$ cat src/rtl/decoder_seq_pkg.sv
// Shared types and sizing for the sequenced select/enable decoder.
package decoder_seq_pkg;

    localparam int unsigned N = 5;
    localparam int unsigned W = 1 << N;

    // Request mode codes as presented on the mode input
    typedef enum logic [1:0] {
        MODE_ONEHOT = 2'b00,
        MODE_THERMO = 2'b01,
        MODE_SWEEP  = 2'b10,
        MODE_RSVD   = 2'b11
    } mode_e;

    // Sequencer states: HOLD has a single (final) beat pending, SWEEP has more to come
    typedef enum logic [1:0] {
        S_IDLE  = 2'd0,
        S_HOLD  = 2'd1,
        S_SWEEP = 2'd2
    } state_e;

endpackage

$ cat src/rtl/decoder_seq_dec.sv
// Combinational N-to-2**N one-hot decoder.
module decoder_seq_dec #(
    parameter int unsigned N = 5
) (
    input  logic [N-1:0]      idx_i,
    output logic [(1<<N)-1:0] onehot_o
);

    localparam int unsigned W = 1 << N;

    assign onehot_o = W'(1) << idx_i;

endmodule

$ cat src/rtl/decoder_seq.sv
// Registered, handshaked decoder: one-hot, thermometer and multi-beat one-hot sweep.
module decoder_seq
    import decoder_seq_pkg::*;
(
    input  logic          clk,
    input  logic          rst,
    input  logic          in_valid,
    output logic          in_ready,
    input  logic [1:0]    mode,
    input  logic          enable,
    input  logic [N-1:0]  encoded,
    input  logic [N-1:0]  limit,
    output logic          out_valid,
    input  logic          out_ready,
    output logic [W-1:0]  decoded,
    output logic          out_last,
    output logic          busy
);

    state_e         state_q, state_d;
    logic [N-1:0]   p_q, p_d;
    logic [N-1:0]   limit_q, limit_d;
    logic           enable_q, enable_d;
    mode_e          mode_q, mode_d;
    logic [W-1:0]   decoded_q, decoded_d;
    logic           last_q, last_d;
    logic           valid_q, valid_d;

    logic           hs_c;
    logic           accept_c;
    logic [N-1:0]   p_inc_c;
    logic [N-1:0]   dec_idx_c;
    logic [W-1:0]   onehot_c;
    logic [W-1:0]   thermo_c;

    // Handshakes; a new request may land on the same edge as the final beat
    assign hs_c      = valid_q & out_ready;
    assign in_ready  = rst & ((state_q == S_IDLE) | (hs_c & last_q));
    assign accept_c  = in_valid & in_ready;
    assign p_inc_c   = p_q + N'(1);
    assign dec_idx_c = accept_c ? encoded : p_inc_c;

    // One shared one-hot decoder serves both the first beat and sweep advances
    decoder_seq_dec #(
        .N (N)
    ) u_dec (
        .idx_i    (dec_idx_c),
        .onehot_o (onehot_c)
    );

    // Thermometer word straight from the request index
    always_comb begin
        thermo_c = '0;
        for (int unsigned i = 0; i < W; i++) begin
            thermo_c[i] = (i <= 32'(encoded));
        end
    end

    // Next-state: capture on accept, advance sweep or retire on output handshake
    always_comb begin
        state_d   = state_q;
        p_d       = p_q;
        limit_d   = limit_q;
        enable_d  = enable_q;
        mode_d    = mode_q;
        decoded_d = decoded_q;
        last_d    = last_q;
        valid_d   = valid_q;

        if (accept_c) begin
            mode_d    = mode_e'(mode);
            enable_d  = enable;
            p_d       = encoded;
            limit_d   = limit;
            valid_d   = 1'b1;
            last_d    = 1'b1;
            state_d   = S_HOLD;
            decoded_d = '0;
            case (mode_e'(mode))
                MODE_ONEHOT: if (enable) decoded_d = onehot_c;
                MODE_THERMO: if (enable) decoded_d = thermo_c;
                MODE_SWEEP: begin
                    // Disabled sweep collapses to a single all-zero beat
                    if (enable) begin
                        decoded_d = onehot_c;
                        last_d    = (encoded == limit);
                        state_d   = (encoded == limit) ? S_HOLD : S_SWEEP;
                    end
                end
                default: ;
            endcase
        end else if (hs_c) begin
            if (last_q) begin
                state_d   = S_IDLE;
                valid_d   = 1'b0;
                decoded_d = '0;
                last_d    = 1'b0;
            end else if (state_q == S_SWEEP && mode_q == MODE_SWEEP) begin
                // Index wraps modulo 2**N; no saturation
                p_d       = p_inc_c;
                decoded_d = enable_q ? onehot_c : '0;
                last_d    = (p_inc_c == limit_q);
                state_d   = (p_inc_c == limit_q) ? S_HOLD : S_SWEEP;
            end
        end
    end

    // State and output registers, synchronous active-low reset
    always_ff @(posedge clk) begin
        if (!rst) begin
            state_q   <= S_IDLE;
            p_q       <= '0;
            limit_q   <= '0;
            enable_q  <= 1'b0;
            mode_q    <= MODE_ONEHOT;
            decoded_q <= '0;
            last_q    <= 1'b0;
            valid_q   <= 1'b0;
        end else begin
            state_q   <= state_d;
            p_q       <= p_d;
            limit_q   <= limit_d;
            enable_q  <= enable_d;
            mode_q    <= mode_d;
            decoded_q <= decoded_d;
            last_q    <= last_d;
            valid_q   <= valid_d;
        end
    end

    assign out_valid = valid_q;
    assign decoded   = decoded_q;
    assign out_last  = last_q;
    assign busy      = (state_q != S_IDLE);

endmodule

$ cat config.mk
export PLATFORM = ihp-sg13g2
export DESIGN_NAME = decoder_seq
export DESIGN_NICKNAME = d
export VERILOG_FILES = /design/src/rtl/decoder_seq_pkg.sv /design/src/rtl/decoder_seq_dec.sv /design/src/rtl/decoder_seq.sv
export SDC_FILE = /design/constraint.sdc
export NUM_CORES = 1
export LEC_CHECK = 0
export BUFFER_PORTS_ARGS = -buffer_cell sg13g2_buf_2
export CAP_MARGIN = 20
export CORE_MARGIN = 20
export CORE_UTILIZATION = 54
export DETAILED_ROUTE_END_ITERATION = 8
export GPL_ROUTABILITY_DRIVEN = 0
export GPL_TIMING_DRIVEN = 0
export MAX_ROUTING_LAYER = Metal4
export PLACE_DENSITY = 0.81
export SLEW_MARGIN = 10
export SYNTH_ARGS = -nofsm -noshare
export SYNTH_HDL_FRONTEND = slang
export SYNTH_SLANG_ARGS = --single-unit
$ cat constraint.sdc
create_clock -name clk -period 1.55 [get_ports clk]
set_input_delay 0 -clock clk [delete_from_list [all_inputs] [get_ports clk]]
set_output_delay 0 -clock clk [all_outputs]
set_load 0.05 [all_outputs]
Word level (Yosys, flattened, before mapping):

Cells that the tools add are included.

* add/subtract/negate cells: 1
* $lt $le $gt $ge: 31
* equal/unequal tests: 7
* shift operators: 1
* multiplexer cells: 30
* bitwise operators: 5
* reductions and logical operators: 12

Operators by type and width (count)
* 32-bit two-way mux: 7
* 5-bit less-or-equal comparator, first input constant: 16
* 32-bit one-hot mux with 2 select lines: 1
* 4-bit by 5-bit less-or-equal comparator with 1-bit output, first input constant: 8
* 1-bit by 5-bit << shifter with 32-bit output, first input constant: 1
* 5-bit two-way mux: 5
* 3-bit by 5-bit less-or-equal comparator with 1-bit output, first input constant: 4
* 2-bit two-way mux: 8
* 5-bit equality test: 2
* 2-bit by 5-bit less-or-equal comparator with 1-bit output, first input constant: 2
* 1-bit two-way mux: 9
* 2-bit nonzero test: 4
* 2-bit equality test, second input constant: 3
* 5-bit by 1-bit adder with 5-bit output, second input constant: 1
* 1-bit by 5-bit less-or-equal comparator with 1-bit output, first input constant: 1
* 1-bit bitwise AND: 4
* 2-bit logical NOT: 2
* 2-bit AND reduction: 2
* 3-bit AND reduction: 1
* 3-bit nonzero test: 1
* 2-bit by 1-bit equality test with 1-bit output, second input constant: 1
* 2-bit by 1-bit != test with 1-bit output, second input constant: 1
* 2-bit OR reduction: 1
* 1-bit logical AND: 1
* 1-bit OR: 1

* register bits: 49
* logic and storage cells: 95

Logic depth before layout (Yosys ltp):

Gate-level depths: netlist of run 1.

* depth in word-level cells: 12
* gate-level depth with buffers: 9

Cells and area by module:

From an unflattened synthesis of run 1, not the netlist that was laid out.

* cell total of the unflattened synthesis: 403
* area, all modules: 5856.2 µm²

By module, submodules not included
* decoder_seq: times used 1, cells each 355, area an instance 5342.7 µm², sequential area each 2400.5 µm²
* decoder_seq_dec: times used 1, cells each 48, area an instance 513.5 µm², sequential area each 0.0 µm²

Worst setup path before layout of run 1:

Ideal clock, no wire load.

* path type: flip-flop to flip-flop
* start: reg last_q (netlist: out_last)
* end: reg decoded_q[4] (netlist: decoded[4])
* library setup time: 0.122 ns
* arrival: 1.349 ns
* data required time: 1.428 ns
* slack: 0.078 ns
* cell stages (with the launch flop): 8
* cell sequence: dfrbpq_1 -> and3_1 -> o21ai_1 -> inv_2 -> nand2_2 -> mux2_2 -> a221oi_1 -> nor2_1

* word-level cells in the longest chain between the ends: 11

RTL lines
* start: declaration: line decoder_seq.sv:26 `logic last_q, last_d;`
* start signal: assignment: line decoder_seq.sv:126 `last_q <= last_d;`
* 1-bit bitwise AND *: line decoder_seq.sv:38 `assign in_ready = rst & ((state_q == S_IDLE) | (hs_c & last_q));`
* 1-bit OR *: line decoder_seq.sv:38
* 1-bit bitwise AND *: line decoder_seq.sv:38
* named net in_ready: line decoder_seq.sv:8 `output logic in_ready,`
* 1-bit bitwise AND *: line decoder_seq.sv:39 `assign accept_c = in_valid & in_ready;`
* 5-bit two-way mux: line decoder_seq.sv:41 `assign dec_idx_c = accept_c ? encoded : p_inc_c;`
* 1-bit by 5-bit << shifter with 32-bit output: line decoder_seq_dec.sv:11 `assign onehot_o = W'(1) << idx_i;`
* 32-bit two-way mux: line decoder_seq.sv:101 `decoded_d = enable_q ? onehot_c : '0;`
* 32-bit two-way mux: line decoder_seq.sv:98 `end else if (state_q == S_SWEEP && mode_q == MODE_SWEEP) begin`
* 32-bit two-way mux: line decoder_seq.sv:93 `if (last_q) begin`
* 32-bit two-way mux: line decoder_seq.sv:92 `end else if (hs_c) begin`
* 32-bit two-way mux: line decoder_seq.sv:70 `if (accept_c) begin`
* end signal: assignment: line decoder_seq.sv:125 `decoded_q <= decoded_d;`
* end: declaration: line decoder_seq.sv:25 `logic [W-1:0] decoded_q, decoded_d;`

The timed path passes the listed nets; every way through them passes the cells marked *. The select of a mux whose other input is x is not followed.
A chain may end at the register's enable or synchronous reset.

Worst setup path after layout of run 1:

* start: reg p_q[0]
* end: reg last_q (netlist: out_last)

* word-level cells in the longest chain between the ends: 6

RTL lines
* start: declaration: line decoder_seq.sv:21 `logic [N-1:0] p_q, p_d;`
* start signal: assignment: line decoder_seq.sv:121 `p_q <= p_d;`
* 5-bit by 1-bit adder with 5-bit output: line decoder_seq.sv:40 `assign p_inc_c = p_q + N'(1);`
* 5-bit equality test: line decoder_seq.sv:102 `last_d = (p_inc_c == limit_q);`
* 1-bit two-way mux: line decoder_seq.sv:98
* 1-bit two-way mux: line decoder_seq.sv:93
* 1-bit two-way mux: line decoder_seq.sv:92
* 1-bit two-way mux: line decoder_seq.sv:70

No other way between the ends. The select of a mux whose other input is x is not followed.

==> results of run 1 <==
logic make-up after synthesis:
logic type             Yosys count
XOR/XNOR                        14
other                            1
multiplexers                     5
flip-flops                      49
AO/OA/AOI/OAI                  116
AND/OR/NAND/NOR                156
buffers and inverters           41
what timing repair did:
item                                    in CTS  in global routing
pin swaps                                    2                  8
resized for setup                            8                 18
hold buffers                                 8                  0
hold endpoints to repair                     8                  0
endpoints found under the setup margin      28                 35
setup buffers                                6                 14
sequential cells by signal, indices dropped and copies added (netlist names):
name,cells
decoded,32
enable_q,1
limit_q,5
mode_q,2
out_last,1
out_valid,1
p_q,5
state_q,2
path summary, 6_finish.rpt:
path,startpoint,to,slack [ns]
worst max-delay path,p_q[0],out_last,0.04
worst min-delay path,out_ready,out_valid,0.05
worst max register to register,p_q[0],out_last,0.04
worst min register to register,mode_q[1],mode_q[1],0.30
metrics by stage:
| stage | instances | setup slack, ns | hold slack, ns | utilization [%] | total power, mW |
|---|---|---|---|---|---|
| detailed placement | 503 | -0.2336 | 0.1962 | 66.36 | 2.419 |
| global route | 546 | -0.06295 | 0.03075 | 71.70 | 3.078 |
| CTS | 533 | 0.01490 | 0.03540 | 69.95 | 2.946 |
| finish | 546 | 0.03637 | 0.05228 | 71.70 | 2.973 |
| global placement | 479 | 0.06306 | 0.1875 | 64.63 | 2.384 |
| floorplan | 430 | 0.07826 | 0.1058 | - | 2.245 |
critical path: cells and delay by family (launching register included):
family | cells | cell delay, ns
flip-flops | 1 | 0.20
buffers and inverters | 3 | 0.41
AO/OA/AOI/OAI | 3 | 0.34
AND/OR/NAND/NOR | 3 | 0.45
Yosys cell counts (2+ instances only):
| cell type | number | area share [%] |
|---|---|---|
| and2_1 | 17 | 2.7 |
| and3_1 | 4 | 0.89 |
| mux2_2 | 4 | 1.4 |
| xnor2_1 | 4 | 1.0 |
| buf_1 | 6 | 0.76 |
| buf_4 | 6 | 1.5 |
| nand3_1 | 28 | 4.5 |
| inv_1 | 14 | 1.3 |
| nand2_2 | 2 | 0.38 |
| buf_2 | 6 | 0.95 |
| buf_8 | 7 | 2.9 |
| nand4_1 | 8 | 1.5 |
| a21oi_1 | 38 | 6.0 |
| o21ai_1 | 50 | 8.0 |
| a21o_1 | 9 | 2.0 |
| nor3_1 | 11 | 1.8 |
| nand2b_1 | 10 | 1.6 |
| nor2_1 | 22 | 2.8 |
| xor2_1 | 10 | 2.5 |
| a221oi_1 | 5 | 1.3 |
| nand2_1 | 24 | 3.1 |
| dfrbpq_1 | 49 | 42 |
| or2_1 | 9 | 1.4 |
| a22oi_1 | 13 | 2.5 |
| nor2b_1 | 12 | 1.9 |
| or3_1 | 3 | 0.67 |
area by class of cell:
type / instances / area (um2) / area share (%)
clock inverter: 7 / 38.10 / 0.5288
inverter: 15 / 83.46 / 1.158
buffer: 25 / 361.1 / 5.011
timing repair buffer: 101 / 959.8 / 13.32
sequential: 49 / 2408 / 33.42
multi-input combinational: 291 / 2869 / 39.81
clock buffer: 9 / 130.6 / 1.813
tie: 49 / 355.6 / 4.936
routing by layer:
layer   wire length, um  vias to the layer above  part of all wire [%]
Metal1                -                     1649                     -
Metal2             6814                     1471                    48
Metal3             6076                      174                    43
Metal4             1194                        0                   8.5
Metal5                0                        -                     0
power groups by stage:
stage | clock [mW] | combinational, mW | sequential [mW]
2_1_floorplan | 0 | 0.297 | 1.95
3_3_place_gp | 0 | 0.514 | 1.87
3_5_place_dp | 0 | 0.546 | 1.87
4_1_cts | 0.530 | 0.568 | 1.85
5_1_grt | 0.578 | 0.647 | 1.85
6_report | 0.518 | 0.604 | 1.85
==> run_results.csv, run 1 <==
group,metric,value,unit
power_and_ir_drop,switching_share,23.76,%
global_routing,use_metal2,23.55,%
global_routing,use_metal3,14.42,%
setup_path,reg2reg_depth,9,
hold_path,hp-class,"input pin to register",
routing,drc_errors,0,
logic_synthesis,synth_comb_area_leader,"simple AND/OR/NAND/NOR gates",
logic_synthesis,syn_inst,382,
setup_path,arrival,1.62,ns
finish,synthToLayoutAreaGrowth,26.38,%
setup_path,path_class,"register to register",
setup_path,crit_fanout,8,
setup_path,crit_required,1.66,ns
logic_synthesis,synthSimpleGateAreaFrac,24.60,%
sta,fin_skew,0.006200,ns
floorplan,start_util,56.74,%
power_and_ir_drop,p_leak,219.3,nW
routing,antenna_left,0,
clocking,cts_tree,"done",
setup_path,crit_path_end_kind,"register",
routing,routed_via_density,6.033,
setup_path,start_kind,"register",
run,maxCapViolCount,0,
floorplan,boundaryPins,53,
logic_synthesis,synth_cell_types,37,
sta,finalSetupViolCount,0,
setup_path,cp_cell_sequence,"buf_4 > buf_1 > nand3_1 > a22oi_1 > nand4_1 > a221oi_1 > buf_2 > nand3_1 > o21ai_1",
clocking,clock_latency,0.24,ns
global_routing,grt_use_metal4,0.5806,%
routing,drtPass1Iterations,6,
setup_path,cp_slowest_cell,"nand3_1",
sta,maxSlewViolCount,0,
finish,fin_area,7205,um2
placed_design,hpwl,10.74,mm
finish,drive_gt1_share,19.23,%
sta,post-route-min-period,1.514,ns
floorplan,die_w,142.7,um
power_and_ir_drop,power.share.clock,17.4,%
run_status,status,"complete, no violations",
floorplan,die_area,20380,um2
sta,fin_setup_tns,0,ns
sta,max-slew-margin-rel,85.01,%
global_routing,grt_pass1_vias,3282,
floorplan,core,10050,um2
clocking,htreeDepth,3,
routing,wl_per_cell,25.80,um
floorplan,rows,26,
clocking,cts_root_buf,"buf_4",
clocking,cts.clk_slew.worst_paths,0.05,ns
power_and_ir_drop,pwr-share-comb,20.3,%
floorplan,tap_cells,0,
logic_synthesis,syn_avg_cell_area,14.92,um2
global_routing,grt_max_degree,9,
sta,drv_fanout,0,
setup_path,cpPeakStageDelay,0.22,ns
clocking,cts_num_sinks,49,
logic_synthesis,ys_seq_elements,49,
routing,vias,3294,
global_routing,grt_pass1_wl,21.04,mm
logic_synthesis,syn_area,5701,um2
logic_synthesis,yosysWarnings,1,
logic_synthesis,synth_xor_area_share,3.565,%
sta,finalHoldViolCount,0,
finish,final_common_cell,"buf_2",
setup_path,crit_top_cell,"nand3_1",
global_routing,grt_antenna_before_repair,0,
finish,nFillCells,486,
clocking,numCtsBuffers,9,
placed_design,place_area,6668,um2
floorplan,die_h,142.7,um
logic_synthesis,synth-compound-area-share,20.01,%
global_routing,gr-max-usage-layer,"Metal2",
sta,worstMarginPinSlew,0.3759,ns
finish,nets,558,
routing,first_iter_violations,244,
power_and_ir_drop,ir_worst_vdd,4.640,mV
clocking,cts_max_path_buffers,2,
power_and_ir_drop,p_int,2.267,mW
power_and_ir_drop,p_switching,706.3,uW
logic_synthesis,seq_area_frac_synth,42.11,%
sta,timing.final.crit_share,97.65,%
global_routing,overflow,0,
power_and_ir_drop,pwr_density_cell,412.6,nW/um2
finish,final_cell_mix,"55 x buf_2, 50 x o21ai_1, 49 x tiehi, 45 x dfrbpq_1, 42 x buf_1",
placed_design,port_buffers,49,
logic_synthesis,synthMuxAreaShare,1.719,%
routing,wl,14.09,mm
finish,diodes,0,
hold_path,whs_path_depth,4,
global_routing,track_usage,13.00,%
sta,fmax,660.7,MHz
power_and_ir_drop,seqPwrFrac,62.3,%
logic_synthesis,ys.flop_type,"dfrbpq_1",
No activity file was read; power rests on OpenSTA's default activity.
==> run 2, diff against run 1 <==
BUFFER_PORTS_ARGS = default   (was -buffer_cell sg13g2_buf_2)
DONT_BUFFER_PORTS = 1   (was default)
PLACE_DENSITY = 0.75   (was 0.81)
==> run 2 against run 1 <==
Via count fell by 2.2%. Global-route usage rose by 0.28 points. Critical path type unchanged. Maximum frequency is 0.83% lower. Largest power group unchanged.
==> run_results.csv, run 2 (same netlist as run 1, synthesis figures left out) <==
group,metric,value,unit
run_status,status,"complete, no violations",
routing,drt-metal2-wl,6.786,mm
finish,multi_input_area,2890,um2
power_and_ir_drop,ir_worst_vdd,3.815,mV
floorplan,start_util,56.74,%
global_routing,overflow,0,
setup_path,crit_required,1.65,ns
power_and_ir_drop,p_total,2.988,mW
placed_design,hpwl,10.53,mm
routing,vias,3222,
setup_path,path_class,"register to register",
power_and_ir_drop,power.share.clock,17.5,%
finish,nets,516,
sta,finalSetupViolCount,0,
finish,largest_reg_flops,32,
global_routing,track_usage,13.28,%
floorplan,boundaryPins,53,
global_routing,grt_max_degree,9,
finish,synthToLayoutAreaGrowth,24.22,%
placed_design,place_ws,-0.4876,ns
routing,first_iter_violations,253,
power_and_ir_drop,switching_share,23.69,%
sta,fin_skew,0.01115,ns
sta,finalHoldViolCount,0,
setup_path,arrival,1.63,ns
setup_path,crit_fanout,7,
clocking,htreeDepth,3,
floorplan,die_h,142.7,um
finish,register_area,2404,um2
hold_path,hp-class,"input pin to register",
floorplan,core,10050,um2
routing,routed_via_density,6.393,
routing,drtPass1Iterations,4,
sta,max-slew-margin-rel,84.61,%
sta,drv_fanout,0,
power_and_ir_drop,pwr_density_cell,421.9,nW/um2
finish,final_common_cell,"o21ai_1",
routing,wl,14.07,mm
sta,post-route-min-period,1.526,ns
routing,drc_errors,0,
clocking,cts_tree,"done",
setup_path,cp_slowest_cell,"dfrbpq_2",
power_and_ir_drop,pwr-share-comb,17.6,%
setup_path,crit_path_end_kind,"register",
routing,wl_metal3,6.221,mm
setup_path,start_kind,"register",
sta,rsz0062_at_grt,"true",
sta,fin_setup_tns,0,ns
finish,final_cell_mix,"50 x o21ai_1, 49 x tiehi, 47 x dfrbpq_1, 35 x a21oi_1, 34 x buf_1",
floorplan,rows,26,
sta,fmax,655.2,MHz
clocking,cts_max_path_buffers,2,
power_and_ir_drop,p_switching,707.7,uW
setup_path,cp_cell_sequence,"and3_1 > o21ai_1 > buf_8 > inv_16 > nand2_2 > buf_8 > mux2_2 > nand4_1 > o21ai_1",
global_routing,grt_antenna_before_repair,0,
floorplan,tap_cells,0,
finish,diodes,0,
setup_path,cpPeakStageDelay,0.30,ns
placed_design,port_buffers,0,
power_and_ir_drop,p_int,2.280,mW
floorplan,die_area,20380,um2
clocking,clock_latency,0.24,ns
clocking,cts_num_sinks,49,
routing,antenna_left,0,
finish,drive_gt1_share,14.29,%
clocking,numCtsBuffers,9,
sta,fin_ws,0.02369,ns
clocking,cts.clk_slew.worst_paths,0.06,ns
floorplan,die_w,142.7,um
routing,wl_per_cell,27.91,um
sta,worstMarginPinSlew,0.3859,ns
sta,maxSlewViolCount,0,
run,maxCapViolCount,0,
global_routing,grt_pass1_wl,21.18,mm
sta,timing.final.crit_share,98.47,%
routing,wl_metal4,1.060,mm
clocking,cts_root_buf,"buf_4",
global_routing,grt_pass1_vias,3189,
power_and_ir_drop,seqPwrFrac,65.0,%
power_and_ir_drop,p_leak,233.8,nW
finish,nFillCells,473,
==> run 2: cell types whose count changed in the layout (fill, tap and decap cells not counted), sizes merged <==
cell / previous run / this run
dlygate4sd3: 8 / 10
buf: 126 / 82
==> run 2: metal layers <==
| layer | share of wire, % | global-route usage (%) |
|---|---|---|
| Metal5 | 0 | - |
| Metal3 | 44 | 15.44 |
| Metal4 | 7.5 | 0.2555 |
| Metal2 | 48 | 23.46 |
==> run 2: path summary, 6_finish.rpt <==
kind / end / from / depth (start not counted) / slack [ns]
setup reg to reg: decoded[8] / out_last / 9 / 0.02
hold / removal: decoded[25] / encoded[3] / 4 / 0.02
hold reg to reg: mode_q[0] / mode_q[0] / 2 / 0.30
setup / recovery: decoded[8] / out_last / 9 / 0.02
==> run 2: repair_timing <==
| action | CTS | global route |
|---|---|---|
| resized for setup | 34 | 15 |
| pin swaps | 20 | 12 |
| hold endpoints to repair | 9 | 1 |
| setup buffers | 20 | 7 |
| setup endpoints to repair | 47 | 46 |
| hold buffers | 9 | 1 |
==> run 2: cell type report <==
type                            count  share of cell area (%)
Clock buffer                        9                   1.845
Buffer                             25                   5.150
Inverter                           15                   1.563
Multi-Input combinational cell    291                   40.81
Timing Repair Buffer               59                   11.12
Sequential cell                    49                   33.95
Clock inverter                      7                  0.5380
Tie cell                           49                   5.022
==> run 2: worst max-delay path, delay by kind of cell (launching register included) <==
kind,cells,cell delay (ns)
mux,1,0.19
compound gates,2,0.18
flops,1,0.30
buf+inv,3,0.27
simple gates,3,0.45
==> run 2: power by group through the flow <==
stage / Combinational, mW / Sequential (mW) / Clock, mW
after floorplan: 0.297 / 1.95 / 0
after global placement: 0.369 / 1.96 / 0
after detailed placement: 0.395 / 1.97 / 0
after CTS: 0.476 / 1.94 / 0.540
after global routing: 0.567 / 1.95 / 0.588
final: 0.525 / 1.94 / 0.522
==> run 2: through the flow <==
step                      hold WS, ns  instance area, um2  std cells  util (%)
final                         0.02475                7082        504     70.48
after CTS                    0.003967                6926        498     68.92
after global routing          0.02228                7082        504     70.48
after floorplan                0.1058                6049        430         -
after global placement         0.1108                6049        430     60.20
after detailed placement       0.1176                6223        454     61.94
==> run 3, diff against run 2 <==
SYNTH_HIERARCHICAL = 1   (was default)
==> run 3 against run 2 <==
The run now ends with negative setup slack unresolved. Clock skew down 0.0024 ns. Critical path depth up 2. Worst setup slack worse by 0.22 ns. Critical path type unchanged. Global-route usage down 0.19 points. Core utilization up 3.2 points. Die area up 2.0%. Final cell count up 7.5%. Clock power down 1%. Power up 3.3%.
==> run_results.csv, run 3 <==
group,metric,value,unit
finish,final_common_cell,"buf_1",
sta,rsz0062_at_grt,"true",
clocking,clock_latency,0.24,ns
logic_synthesis,yosysWarnings,4,
global_routing,track_usage,13.09,%
clocking,cts_max_path_buffers,2,
logic_synthesis,synth_comb_area_leader,"simple AND/OR/NAND/NOR gates",
logic_synthesis,yosysMostFrequentCell,"o21ai_1",
placed_design,hpwl,10.60,mm
finish,nets,554,
floorplan,core,10190,um2
run_status,status,"finished, violations left",
global_routing,overflow,0,
routing,antenna_left,0,
global_routing,grt_max_degree,9,
logic_synthesis,synthSimpleGateAreaFrac,23.73,%
sta,finalHoldViolCount,0,
run,maxCapViolCount,0,
logic_synthesis,syn_avg_cell_area,14.53,um2
clocking,numCtsBuffers,9,
setup_path,crit_path_end_kind,"register",
floorplan,die_h,144.1,um
floorplan,die_w,144.1,um
logic_synthesis,synth.area.top_cells,"dfrbpq_1 41%, o21ai_1 8.5%, a21oi_1 7.7%",
sta,fmax,573.3,MHz
logic_synthesis,syn_inst,403,
setup_path,path_class,"register to register",
clocking,htreeDepth,3,
routing,first_iter_violations,423,
global_routing,grt_antenna_before_repair,0,
setup_path,start_kind,"register",
setup_path,crit_required,1.67,ns
sta,max-slew-margin-rel,88.70,%
clocking,cts_root_buf,"buf_4",
floorplan,rows,26,
logic_synthesis,yosysTopAreaCell,"dfrbpq_1",
logic_synthesis,synthMuxAreaShare,0.3098,%
finish,final_cell_mix,"56 x buf_1, 55 x o21ai_1, 49 x tiehi, 46 x dfrbpq_1, 35 x a21oi_1",
power_and_ir_drop,p_total,3.087,mW
setup_path,cp_slowest_cell,"dfrbpq_2",
floorplan,tap_cells,0,
logic_synthesis,syn_area,5857,um2
sta,fin_skew,0.008771,ns
sta,fin_ws,-0.1944,ns
floorplan,start_util,57.48,%
sta,worstMarginPinSlew,0.2832,ns
logic_synthesis,synth_commonest_cells,"55 x o21ai_1, 50 x a21oi_1, 49 x dfrbpq_1",
floorplan,die_area,20780,um2
routing,routed_via_density,6.415,
sta,maxSlewViolCount,0,
finish,final_cells,542,
routing,wl_per_cell,27.85,um
finish,largest_reg_flops,32,
logic_synthesis,synth_cell_types,36,
sta,timing.final.crit_share,112.5,%
setup_path,crit_fanout,8,
setup_path,cpPeakStageDelay,0.32,ns
logic_synthesis,ys_seq_elements,49,
finish,diodes,0,
placed_design,dp.cells,478,
routing,drc_errors,0,
sta,fin_setup_tns,-4.845,ns
finish,synthToLayoutAreaGrowth,28.16,%
setup_path,cp_cell_sequence,"nand3_1 > a21o_2 > buf_8 > buf_16 > nor2_1 > a21oi_2 > or2_1 > buf_8 > nor4_2 > a21oi_2 > nor2_1",
setup_path,arrival,1.86,ns
clocking,cts.clk_slew.worst_paths,0.06,ns
routing,vias,3477,
logic_synthesis,seq_area_frac_synth,40.99,%
hold_path,hp-class,"input pin to register",
sta,drv_fanout,0,
routing,wl,15.09,mm
power_and_ir_drop,pwr_density_cell,411.2,nW/um2
finish,drive_gt1_share,19.19,%
global_routing,grt_pass1_vias,3298,
power_and_ir_drop,ir_worst_vdd,4.050,mV
sta,finalSetupViolCount,32,
logic_synthesis,ys.flop_type,"dfrbpq_1",
clocking,cts_tree,"done",
power_and_ir_drop,p_leak,223.6,nW
sta,post-route-min-period,1.744,ns
logic_synthesis,synth-compound-area-share,21.55,%
run_status,failed_checks,"negative setup slack",
clocking,cts_num_sinks,49,
logic_synthesis,synth_xor_area_share,4.214,%
global_routing,grt_pass1_wl,22.55,mm
placed_design,port_buffers,0,
logic_synthesis,synth_top_area_share,40.99,%
routing,drtPass1Iterations,5,
floorplan,boundaryPins,53,
run 3: cell families (layout without fill, tap and decap cells):
logic type | after synthesis | in the layout
simple gates | 157 | 157
compound gates | 131 | 131
flops | 49 | 49
buf+inv | 47 | 138
xor+xnor | 17 | 17
other cells | 1 | 49
mux | 1 | 1
run 3: per-layer routing:
| layer | GRT usage (%) | share of wire [%] | wire, um | vias to the layer above |
|---|---|---|---|---|
| Metal5 | - | 0 | 0 | - |
| Metal4 | 0.2411 | 8.8 | 1323 | 0 |
| Metal3 | 14.93 | 42 | 6404 | 250 |
| Metal2 | 23.50 | 49 | 7365 | 1559 |
| Metal1 | - | - | - | 1668 |
run 3: where the power goes:
group          internal, mW  switching, mW  total, mW
registers              1.82          0.150       1.97
clock network         0.228          0.287      0.515
logic                 0.279          0.323      0.601
run 3: final timing paths:
| path | to | slack, ns | cells past startpoint | startpoint |
|---|---|---|---|---|
| setup / recovery | decoded[4] | -0.19 | 11 | out_last |
| hold / removal | decoded[27] | 0.04 | 3 | encoded[3] |
| setup reg to reg | decoded[4] | -0.19 | 11 | out_last |
| hold reg to reg | limit_q[2] | 0.31 | 2 | limit_q[2] |
run 3: area by class of cell:
class                      instances  area, um2
multi-input combinational        306       3124
tie                               49      355.6
fill                             439       2684
buffer                            35      506.2
sequential                        49       2406
inverter                          10      59.88
timing repair buffer              77      885.4
clock inverter                     7      38.10
clock buffer                       9      130.6
run 3: critical path: cells and delay by family (launching register included):
kind | cells | cell delay (ns)
and+or+nand+nor | 5 | 0.63
AOI/OAI and AO/OA | 3 | 0.40
DFF | 1 | 0.32
buffers and inverters | 3 | 0.27
run 3: per-stage QoR:
stage	setup WS (ns)	area [um2]	util [%]	hold slack, ns
floorplan	-0.01114	6231	-	0.1103
global placement	-0.3048	6231	61.15	0.1142
detailed placement	-0.6232	6427	63.07	0.1199
CTS	-0.2326	7220	70.85	0.02354
global route	-0.2883	7506	73.66	0.03777
finish	-0.1944	7506	73.66	0.03678
run 3: timing repair:
item / in CTS / in global routing
resized for setup: 46 / 37
endpoints found under the hold margin: 10 / 0
hold buffers: 9 / 0
endpoints found under the setup margin: 33 / 35
setup buffers: 27 / 16
pin swaps: 26 / 25
